<file path="src/rtl/unpad_pkg.sv">
// Shared widths, FSM state type and parameter sanity helper for the unpadder.
// Latency: n/a (declarations only).
// Backpressure: n/a.
package unpad_pkg;
  localparam int PIX_W  = 8;
  localparam int SRC_AW = 15;
  localparam int DST_AW = 14;
  localparam int CSUM_W = 16;

  typedef enum logic [1:0] {IDLE, RUN, DRAIN, DONE} state_t;

  // True when the whole padded frame is addressable by the source bus.
  function automatic bit src_fits(input int n, input int pad);
    int w;
    w = n + 2 * pad;
    return (w * w) <= (1 << SRC_AW);
  endfunction
endpackage

</file>
<file path="src/rtl/unpadder_if.sv">
// Bundle of the unpadder control, source-read and destination-write signals.
// Latency: n/a (wiring only). master = unpadder side, slave = BRAM/control side.
// Backpressure: none; BRAMs are assumed always ready. Optional checksum with UNPADDER_CHECKSUM_EN.
interface unpadder_if;
  import unpad_pkg::*;

  logic              go;
  logic              done;
  logic              ena_src;
  logic [SRC_AW-1:0] addr_src;
  logic [PIX_W-1:0]  dout_src;
  logic              ena_dst;
  logic              wea_dst;
  logic [DST_AW-1:0] addr_dst;
  logic [PIX_W-1:0]  din_dst;
`ifdef UNPADDER_CHECKSUM_EN
  logic [CSUM_W-1:0] checksum;
`endif

  modport master (
    input  go, dout_src,
    output done, ena_src, addr_src, ena_dst, wea_dst, addr_dst, din_dst
`ifdef UNPADDER_CHECKSUM_EN
    , output checksum
`endif
  );

  modport slave (
    output go, dout_src,
    input  done, ena_src, addr_src, ena_dst, wea_dst, addr_dst, din_dst
`ifdef UNPADDER_CHECKSUM_EN
    , input checksum
`endif
  );
endinterface

</file>
<file path="src/rtl/unpad_addr_gen.sv">
// Walks the N x N interior of the padded frame: source address, destination index, last flag.
// Latency: outputs come straight from registers; one step per i_step cycle.
// Backpressure: holds while i_step is low; i_clr has priority and rewinds to pixel 0.
// Ports: clk, rst_n, i_clr, i_step -> o_src_addr, o_dst_idx, o_last.
module unpad_addr_gen
  import unpad_pkg::*;
#(
  parameter int N   = 16,
  parameter int PAD = 2
) (
  input  logic              clk,
  input  logic              rst_n,
  input  logic              i_clr,
  input  logic              i_step,
  output logic [SRC_AW-1:0] o_src_addr,
  output logic [DST_AW-1:0] o_dst_idx,
  output logic              o_last
);
  localparam int W     = N + 2 * PAD;
  localparam int COL_W = (N > 1) ? $clog2(N) : 1;
  localparam logic [SRC_AW-1:0] BASE0    = SRC_AW'(PAD * W + PAD);
  localparam logic [SRC_AW-1:0] ROW_STEP = SRC_AW'(W);
  localparam logic [COL_W-1:0]  COL_MAX  = COL_W'(N - 1);
  localparam logic [DST_AW-1:0] IDX_MAX  = DST_AW'(N * N - 1);

  logic [SRC_AW-1:0] r_base;
  logic [COL_W-1:0]  r_col;
  logic [DST_AW-1:0] r_idx;

  // Row base jumps a whole padded row on column wrap, so no multiply or divide is needed.
  always_ff @(posedge clk or negedge rst_n) begin
    if (!rst_n) begin
      r_base <= BASE0;
      r_col  <= '0;
      r_idx  <= '0;
    end else if (i_clr) begin
      r_base <= BASE0;
      r_col  <= '0;
      r_idx  <= '0;
    end else if (i_step) begin
      r_idx <= r_idx + DST_AW'(1);
      if (r_col == COL_MAX) begin
        r_col  <= '0;
        r_base <= r_base + ROW_STEP;
      end else begin
        r_col <= r_col + COL_W'(1);
      end
    end
  end

  assign o_src_addr = r_base + SRC_AW'(r_col);
  assign o_dst_idx  = r_idx;
  assign o_last     = (r_idx == IDX_MAX);
endmodule

</file>
<file path="src/rtl/unpadder.sv">
// Crops the N x N interior of a PAD-bordered frame from a source BRAM into a destination BRAM.
// Latency: pixel k read in RUN cycle k, written RD_LAT cycles later; done one cycle after last write.
// Backpressure: none; go low in RUN/DRAIN aborts and flushes. Optional checksum with UNPADDER_CHECKSUM_EN.
// Ports: clk, rst_n (async, active-low), bus (unpadder_if.master).
module unpadder
  import unpad_pkg::*;
#(
  parameter int N      = 16,
  parameter int PAD    = 2,
  parameter int RD_LAT = 1
) (
  input  logic        clk,
  input  logic        rst_n,
  unpadder_if.master  bus
);
  if (!src_fits(N, PAD)) begin : g_bad_size
    $error("unpadder: (N+2*PAD)^2 exceeds the source address space");
  end
  if (N < 1 || N > 128) begin : g_bad_n
    $error("unpadder: N must be in 1..128");
  end
  if (RD_LAT < 1 || RD_LAT > 2) begin : g_bad_lat
    $error("unpadder: RD_LAT must be 1 or 2");
  end

  state_t            r_state;
  state_t            w_state_nxt;
  logic [1:0]        r_drain_cnt;
  logic              w_clr;
  logic              w_step;
  logic              w_flush;
  logic              w_issue;
  logic              w_start;
  logic              w_last;
  logic [SRC_AW-1:0] w_src_addr;
  logic [DST_AW-1:0] w_dst_idx;

  logic [RD_LAT-1:0] r_vld;
  logic [DST_AW-1:0] r_idx_pipe [RD_LAT];

  unpad_addr_gen #(.N(N), .PAD(PAD)) u_addr_gen (
    .clk       (clk),
    .rst_n     (rst_n),
    .i_clr     (w_clr),
    .i_step    (w_step),
    .o_src_addr(w_src_addr),
    .o_dst_idx (w_dst_idx),
    .o_last    (w_last)
  );

  always_ff @(posedge clk or negedge rst_n) begin
    if (!rst_n) begin
      r_state <= IDLE;
    end else begin
      r_state <= w_state_nxt;
    end
  end

  always_comb begin
    w_state_nxt = r_state;
    w_clr       = 1'b0;
    w_step      = 1'b0;
    w_flush     = 1'b0;
    case (r_state)
      IDLE: begin
        w_clr = 1'b1;
        if (bus.go) w_state_nxt = RUN;
      end
      RUN: begin
        if (!bus.go) begin
          w_state_nxt = IDLE;
          w_flush     = 1'b1;
        end else begin
          w_step = 1'b1;
          if (w_last) w_state_nxt = DRAIN;
        end
      end
      DRAIN: begin
        if (!bus.go) begin
          w_state_nxt = IDLE;
          w_flush     = 1'b1;
        end else if (r_drain_cnt == 2'(RD_LAT - 1)) begin
          w_state_nxt = DONE;
        end
      end
      DONE: begin
        // Only a low go re-arms; a held go keeps the result parked here.
        if (!bus.go) w_state_nxt = IDLE;
      end
      default: w_state_nxt = IDLE;
    endcase
  end

  // A read abandoned by a dropping go never enters the pipeline.
  assign w_issue = (r_state == RUN) && bus.go;
  assign w_start = (r_state == IDLE) && bus.go;

  always_ff @(posedge clk or negedge rst_n) begin
    if (!rst_n) begin
      r_drain_cnt <= '0;
    end else if (r_state == DRAIN) begin
      r_drain_cnt <= r_drain_cnt + 2'd1;
    end else begin
      r_drain_cnt <= '0;
    end
  end

  // Valid bit and destination index ride alongside the BRAM read latency.
  always_ff @(posedge clk or negedge rst_n) begin
    if (!rst_n) begin
      r_vld <= '0;
      for (int i = 0; i < RD_LAT; i++) r_idx_pipe[i] <= '0;
    end else if (w_flush) begin
      r_vld <= '0;
    end else begin
      r_vld[0]      <= w_issue;
      r_idx_pipe[0] <= w_dst_idx;
      for (int i = 1; i < RD_LAT; i++) begin
        r_vld[i]      <= r_vld[i-1];
        r_idx_pipe[i] <= r_idx_pipe[i-1];
      end
    end
  end

  assign bus.ena_src  = (r_state == RUN);
  assign bus.addr_src = (r_state == RUN) ? w_src_addr : '0;
  assign bus.wea_dst  = r_vld[RD_LAT-1];
  assign bus.ena_dst  = r_vld[RD_LAT-1];
  assign bus.addr_dst = r_idx_pipe[RD_LAT-1];
  assign bus.din_dst  = bus.dout_src;
  assign bus.done     = (r_state == DONE);

`ifdef UNPADDER_CHECKSUM_EN
  logic [CSUM_W-1:0] r_checksum;

  always_ff @(posedge clk or negedge rst_n) begin
    if (!rst_n) begin
      r_checksum <= '0;
    end else if (w_start) begin
      r_checksum <= '0;
    end else if (r_vld[RD_LAT-1]) begin
      r_checksum <= r_checksum + CSUM_W'(bus.dout_src);
    end
  end

  assign bus.checksum = r_checksum;
`endif
endmodule

</file>
<file path="src/flat_wrapper.sv">
// flat-port wrapper written by rule: the top's interface ports become plain ports
module unpadder_flat import unpad_pkg::*;
#(
  parameter int N      = 16,
  parameter int PAD    = 2,
  parameter int RD_LAT = 1
)
  (clk, rst_n, bus_go, bus_dout_src, bus_done, bus_ena_src, bus_addr_src, bus_ena_dst, bus_wea_dst, bus_addr_dst, bus_din_dst);
  unpadder_if bus_i ();
  input  logic clk;
  input  logic rst_n;
  input wire logic [$bits(bus_i.go)-1:0] bus_go;
  input wire logic [$bits(bus_i.dout_src)-1:0] bus_dout_src;
  output wire logic [$bits(bus_i.done)-1:0] bus_done;
  output wire logic [$bits(bus_i.ena_src)-1:0] bus_ena_src;
  output wire logic [$bits(bus_i.addr_src)-1:0] bus_addr_src;
  output wire logic [$bits(bus_i.ena_dst)-1:0] bus_ena_dst;
  output wire logic [$bits(bus_i.wea_dst)-1:0] bus_wea_dst;
  output wire logic [$bits(bus_i.addr_dst)-1:0] bus_addr_dst;
  output wire logic [$bits(bus_i.din_dst)-1:0] bus_din_dst;
  assign bus_i.go = bus_go;
  assign bus_i.dout_src = bus_dout_src;
  assign bus_done = bus_i.done;
  assign bus_ena_src = bus_i.ena_src;
  assign bus_addr_src = bus_i.addr_src;
  assign bus_ena_dst = bus_i.ena_dst;
  assign bus_wea_dst = bus_i.wea_dst;
  assign bus_addr_dst = bus_i.addr_dst;
  assign bus_din_dst = bus_i.din_dst;
  unpadder #(.N(N), .PAD(PAD), .RD_LAT(RD_LAT)) u_core (.clk(clk), .rst_n(rst_n), .bus(bus_i));
endmodule
</file>
<file path="config.mk">
export PLATFORM = asap7
export DESIGN_NAME = unpadder_flat
export DESIGN_NICKNAME = d
export VERILOG_FILES = /design/src/rtl/unpad_pkg.sv /design/src/rtl/unpadder_if.sv /design/src/rtl/unpad_addr_gen.sv /design/src/rtl/unpadder.sv /design/src/flat_wrapper.sv
export SDC_FILE = /design/constraint.sdc
export NUM_CORES = 1
export LEC_CHECK = 0
export ABC_CLOCK_PERIOD_IN_PS = 265
export BUFFER_PORTS_ARGS = -buffer_cell BUFx4_ASAP7_75t_R
export CAP_MARGIN = 20
export CORE_MARGIN = 1
export CORE_UTILIZATION = 35
export CORNER = BC
export CTS_BUF_LIST = BUFx4_ASAP7_75t_R
export DETAILED_ROUTE_END_ITERATION = 12
export PLACE_DENSITY_LB_ADDON = 0.05
export SKIP_LAST_GASP = 1
export SLEW_MARGIN = 25
export SYNTH_ARGS = -nofsm -noshare
export SYNTH_HDL_FRONTEND = slang
export SYNTH_SLANG_ARGS = --single-unit
</file>
<file path="constraint.sdc">
# times in ps, capacitances in fF
create_clock -name clk -period 265 [get_ports clk]
set_clock_uncertainty 20 [all_clocks]
set_input_delay 39.75 -clock clk [delete_from_list [all_inputs] [get_ports clk]]
set_output_delay 39.75 -clock clk [all_outputs]
set_load 2 [all_outputs]
</file>
==> results of run 1 <==
through the flow:
step	util, %	std cells	hold slack, ps	setup WS, ps
floorplan	-	389	-6.042	26.78
global placement	41.52	496	28.22	25.71
detailed placement	41.52	496	28.87	26.30
CTS	43.86	520	1.093	-17.50
global route	44.11	523	8.392	-24.43
finish	44.11	523	8.040	-15.08
cells in the mapped netlist (all sizes together):
master and count:
XNOR2 6, AOI21 4, OR4 11, OR5 5
OA211 11, AOI211 3, XOR2 4, INV 35
AO211 1, AND4 3, AND2 11, OR2 10
AND5 2, BUF 36, AO221 1, AO21 15
AO32 1, NAND2 15, OA21 34, OA22 1
AND3 11, OAI21 21, AOI22 1, DFFASRHQN 51
TIEHI 1, NOR2 11, NOR3 7, OR3 26
AO22 1
layer usage:
| layer | wire [µm] | share of wire, % | track usage (%) |
|---|---|---|---|
| M2 | 427 | 43 | 16.39 |
| M3 | 473 | 47 | 13.14 |
| M4 | 72 | 7.2 | 2.615 |
| M5 | 28 | 2.8 | 1.746 |
| M6 | 0 | 0 | 0 |
| M7 | 0 | 0 | 0 |
layout by cell type, fill, tap and decap left out, types with 11 or more instances in the layout:
master and count:
OA21x2 34, TIEHIx1 51, INVx1 34, OAI21x1 21, NOR2x1 11, OR3x1 25, BUFx4 30, AO21x1 14
AND3x1 11, BUFx3 36, NAND2x1 15, OA211x2 11, DFFASRHQNx1 51
timing repair:
item                                    4_1_cts  5_1_grt
gates cloned                                  2        0
hold endpoints to repair                     49        4
setup buffers                                13        3
hold buffers                                  2        1
gates resized for setup                      26        3
endpoints found under the setup margin       13       13
pin swaps                                    11       12
report_power, final:
part	internal (mW)	switching, mW
combinational	0.136	0.120
clock	0.0603	0.101
sequential	0.237	0.0234
cell type report:
type,instances,area [µm²]
Clock buffer,6,0.6124
Clock inverter,2,0.3937
Fill cell,735,72.90
Inverter,35,1.545
Multi-Input combinational cell,216,23.14
Sequential cell,51,19.33
Tap cell,84,2.449
Tie cell,51,2.231
Timing Repair Buffer,78,7.829
state kept, by name, summed over array words and instances, names as in the netlist:
register,cells
u_core.bus.addr_dst,14
u_core.bus.ena_dst,1
u_core.r_drain_cnt,2
u_core.r_state,2
u_core.u_addr_gen.o_dst_idx,14
u_core.u_addr_gen.r_base,14
u_core.u_addr_gen.r_col,4
kinds of logic (layout without fill, tap and decap cells):
group / after synthesis / in the layout / synth area share [%]
xor+xnor: 10 / 10 / 3.419
compound gates: 94 / 94 / 22.26
flops: 51 / 51 / 41.22
other cells: 1 / 51 / 0.09325
simple gates: 112 / 112 / 23.10
buf+inv: 71 / 121 / 9.916
critical path, cell delays in order, from the launching register on:
cell	delay, ps
DFFASRHQNx1	45
BUFx3	17
OR5x1	35
OR3x1	28
OA21x2	20
OA21x2	12
BUFx4	19
worst paths after layout:
kind | startpoint | end | slack, ps
max | u_core.u_addr_gen.r_base[7]$_DFFE_PN0P_ | bus_addr_src[11] | -15
min | rst_n | u_core.bus.addr_dst[8]$_DFFE_PN0N_ | 8
max reg2reg | u_core.u_addr_gen.r_col[2]$_DFFE_PN0P_ | u_core.u_addr_gen.r_base[10]$_DFFE_PN0P_ | 21
min reg2reg | u_core.u_addr_gen.r_base[12]$_DFFE_PN0P_ | u_core.u_addr_gen.r_base[12]$_DFFE_PN0P_ | 29
max in group asynchronous | rst_n | u_core.u_addr_gen.r_base[1]$_DFFE_PN1P_ | 162
min in group clk | bus_go | u_core.r_state[1]$_DFFE_PN0P_ | 11
==> results.sh, run 1 <==
export IMPL_placed_area_um2=54.15
export IMPL_cts_tree="built"
export IMPL_dr_pass1_iters=3
export IMPL_vias_per_cell=6.488
export IMPL_drc=0
export IMPL_gp_congestion=0.5411
export IMPL_min_path_type="in2async"
export IMPL_worst_pin_slew_ps=103.8
export IMPL_cts_made_buffers=5
export IMPL_power_leakage_nw=32.61
export IMPL_synth_top_area_share_pct=41.22
export IMPL_ir_worst_vdd_mv=4.439
export IMPL_fp_coreArea_um2=130.4
export IMPL_finalSetupViolations=12
export IMPL_die_h_um=13.58
export IMPL_powerDensity_mw_per_mm2=11780
export IMPL_finalHoldViolCount=0
export IMPL_syn_instance_count=339
export IMPL_max_slew_margin_pct=67.57
export IMPL_via_count=3393
export IMPL_rows=42
export IMPL_worst_slack_ps=-15.08
export IMPL_critPathCaptureType="primary output"
export IMPL_synthTopCellsByArea="DFFASRHQNx1, OA21x2, OAI21x1"
export IMPL_period_needed_ps=280.1
export IMPL_die_area_um2=184.3
export IMPL_synth_cell_types=37
export IMPL_clk_pin_slew_ps=23
export IMPL_drt_iter0_markers=106
export IMPL_grt_total_usage_pct=6.903
export IMPL_reg2reg_depth=7
export IMPL_layout_nets=449
export IMPL_drv_cap=0
export IMPL_fin_area_um2=57.53
export IMPL_rsz0062_at_grt="yes"
export IMPL_status="complete, but fails checks"
export IMPL_postRouteAntennaNets=0
export IMPL_htreeDepth=2
export IMPL_violations="setup timing"
export IMPL_grt_max_degree=52
export IMPL_die_w_um=13.58
export IMPL_port_buffers=35
export IMPL_cts_root_buf="BUFx4"
export IMPL_critPathLaunchType="flip-flop"
export IMPL_syn_to_final_growth_pct=22.66
export IMPL_grt_pass1_wl_mm=1.589
export IMPL_grt_pass1_vias=3130
export IMPL_timing_fmax_mhz=3570
export IMPL_maxSlewViolCount=0
export IMPL_syn_area_um2=46.90
export IMPL_setup_tns_ps=-130.4
export IMPL_wirelength_mm=1.001
export IMPL_initial_utilization_pct=35.96
export IMPL_yosys_register_bits=51
export IMPL_clock_sinks=51
export IMPL_ctsLongestPathBuffers=2
export IMPL_dp_final_hpwl_um=693.5
export IMPL_insertion_delay_ps=47
export IMPL_path_max_fanout=2
export IMPL_drive_gt1_share_pct=39.18
export IMPL_yosysSeqAreaShare_pct=41.22
export IMPL_arrival_ps=220
export IMPL_critical_path_required_ps=205
export IMPL_overflow=0
export IMPL_p_total_mw=0.6774
export IMPL_pin_count=52
export IMPL_yosysTopAreaCell="DFFASRHQNx1"
export IMPL_num_antenna_cells=0
export IMPL_crit_type="reg2out"
export IMPL_fin_crit_sh_pct=105.7
export IMPL_yosys_warnings=1
export IMPL_avgSynthCellArea_um2=0.1384
export IMPL_wire_per_inst_um=1.914
Power figures use the tool's default switching activity.
==> inputs of run 2 (changes only) <==
--- a/config.mk
+++ b/config.mk
@@ -14,6 +14,7 @@
 export CTS_BUF_LIST = BUFx4_ASAP7_75t_R
 export DETAILED_ROUTE_END_ITERATION = 12
 export PLACE_DENSITY_LB_ADDON = 0.05
+export REMOVE_ABC_BUFFERS = 1
 export SKIP_LAST_GASP = 1
 export SLEW_MARGIN = 25
 export SYNTH_ARGS = -nofsm -noshare
==> results.sh, run 2 (same netlist as run 1, synthesis figures left out) <==
export IMPL_power_leakage_nw=32.78
export IMPL_dp_final_hpwl_um=658.7
export IMPL_ctsLongestPathBuffers=2
export IMPL_syn_to_final_growth_pct=22.63
export IMPL_min_path_type="in2async"
export IMPL_critPathCaptureType="primary output"
export IMPL_drv_cap=0
export IMPL_cts_made_buffers=5
export IMPL_initial_utilization_pct=35.96
export IMPL_htreeDepth=2
export IMPL_worst_pin_slew_ps=84.48
export IMPL_powerDensity_mw_per_mm2=11430
export IMPL_finalSetupViolations=11
export IMPL_wirelength_um=928
export IMPL_maxSlewViolCount=0
export IMPL_rows=42
export IMPL_grt_total_usage_pct=6.490
export IMPL_layout_nets=452
export IMPL_critPathLaunchType="flip-flop"
export IMPL_dp_cells=496
export IMPL_die_h_um=13.58
export IMPL_violations="setup timing"
export IMPL_fp_coreArea_um2=130.4
export IMPL_rsz0062_at_grt="yes"
export IMPL_grt_pass1_vias=3148
export IMPL_grt_pass1_wl_mm=1.524
export IMPL_die_area_um2=184.3
export IMPL_drt_iter0_markers=66
export IMPL_wl_m2_um=374
export IMPL_worst_slack_ps=-16.82
export IMPL_critical_path_required_ps=205
export IMPL_max_slew_margin_pct=73.60
export IMPL_die_w_um=13.58
export IMPL_status="complete, but fails checks"
export IMPL_fin_crit_sh_pct=106.3
export IMPL_num_antenna_cells=0
export IMPL_wire_per_inst_um=1.764
export IMPL_r2r_slack_ps=25
export IMPL_overflow=0
export IMPL_insertion_delay_ps=45
export IMPL_final_cell_mix="DFFASRHQNx1, TIEHIx1, BUFx3"
export IMPL_vias_per_cell=6.213
export IMPL_drc=0
export IMPL_dr_pass1_iters=3
export IMPL_grt_max_degree=30
export IMPL_cts_tree="built"
export IMPL_path_max_fanout=5
export IMPL_arrival_ps=222
export IMPL_gp_congestion=0.5211
export IMPL_timing_fmax_mhz=3548
export IMPL_period_needed_ps=281.8
export IMPL_clk_pin_slew_ps=23
export IMPL_pin_count=52
export IMPL_wl_m4_um=47
export IMPL_postRouteAntennaNets=0
export IMPL_port_buffers=35
export IMPL_wl_m3_um=476
export IMPL_finalHoldViolCount=0
export IMPL_ir_worst_vdd_mv=5.136
export IMPL_crit_type="reg2out"
export IMPL_drive_gt1_share_pct=39.59
export IMPL_p_total_mw=0.6574
export IMPL_final_cells=526
export IMPL_via_count=3268
export IMPL_cts_root_buf="BUFx4"
export IMPL_clock_sinks=51
run 2: cell types whose count changed in the layout (fill, tap and decap cells not counted), sizes merged:
cell	before	now
BUF	84	86
CKINVDC	1	0
INV	36	38
run 2: area by class of cell:
class / count / area, µm²
fillers: 677 / 72.91
multi-input cells: 216 / 23.08
flip-flops and latches: 51 / 19.33
repair buffers: 81 / 8.165
well taps: 84 / 2.449
tie cells: 51 / 2.231
inverters: 35 / 1.560
clock buffers: 5 / 0.5103
clock inverters: 3 / 0.1895
run 2: repair_timing:
| item | 4_1_cts | 5_1_grt |
|---|---|---|
| hold buffers | 4 | 0 |
| gates resized for setup | 27 | 3 |
| setup buffers | 13 | 3 |
| hold endpoints to repair | 36 | 0 |
| cloned | 3 | 0 |
| pin swaps | 10 | 1 |
| setup endpoints to repair | 13 | 13 |
run 2: routing by layer:
metal	track usage [%]	part of all wire (%)	vias to the layer above
M1	-	-	1305
M2	14.14	40	1846
M3	13.85	51	80
M4	1.692	5.1	29
M5	1.608	2.8	8
M6	0.3505	0.32	0
M7	0	0	-
run 2: metrics by stage:
step	setup TNS, ps	utilization, %	hold WS [ps]	area (µm²)	worst slack, ps
2_1_floorplan	-2.701	-	-6.042	45.97	-2.701
3_3_place_gp	0	41.56	28.06	54.21	21.13
3_5_place_dp	0	41.56	28.07	54.21	19.11
4_1_cts	-157.4	43.84	4.318	57.18	-17.28
5_1_grt	-215.8	44.10	7.335	57.52	-22.52
6_report	-150.7	44.10	6.888	57.52	-16.82
run 2: worst max-delay path, stage by stage, from the launching register on:
cell,delay [ps]
DFFASRHQNx1,52
AO211x2,27
AO221x2,28
BUFx6f,18
OAI21x1,6
OA211x2,29
BUFx6f,13
run 2: power breakdown:
group | internal (mW) | switching, mW | total [mW]
logic | 0.133 | 0.117 | 0.250
registers | 0.237 | 0.0235 | 0.260
clock network | 0.0503 | 0.0965 | 0.147
total | 0.420 | 0.237 | 0.657
run 2: final timing paths:
path,depth (start not counted),to,from
setup reg to reg,7,u_core.u_addr_gen.r_base[13]$_DFFE_PN0P_,u_core.u_addr_gen.r_col[2]$_DFFE_PN0P_
max in group asynchronous,4,u_core.r_drain_cnt[1]$_DFF_PN0_,rst_n
setup / recovery,6,bus_addr_src[13],u_core.u_addr_gen.r_base[2]$_DFFE_PN0P_
min in group clk,3,u_core.r_state[1]$_DFFE_PN0P_,bus_go
hold / removal,3,u_core.u_addr_gen.r_base[13]$_DFFE_PN0P_,rst_n
hold reg to reg,1,u_core.u_addr_gen.r_base[12]$_DFFE_PN0P_,u_core.u_addr_gen.r_base[12]$_DFFE_PN0P_
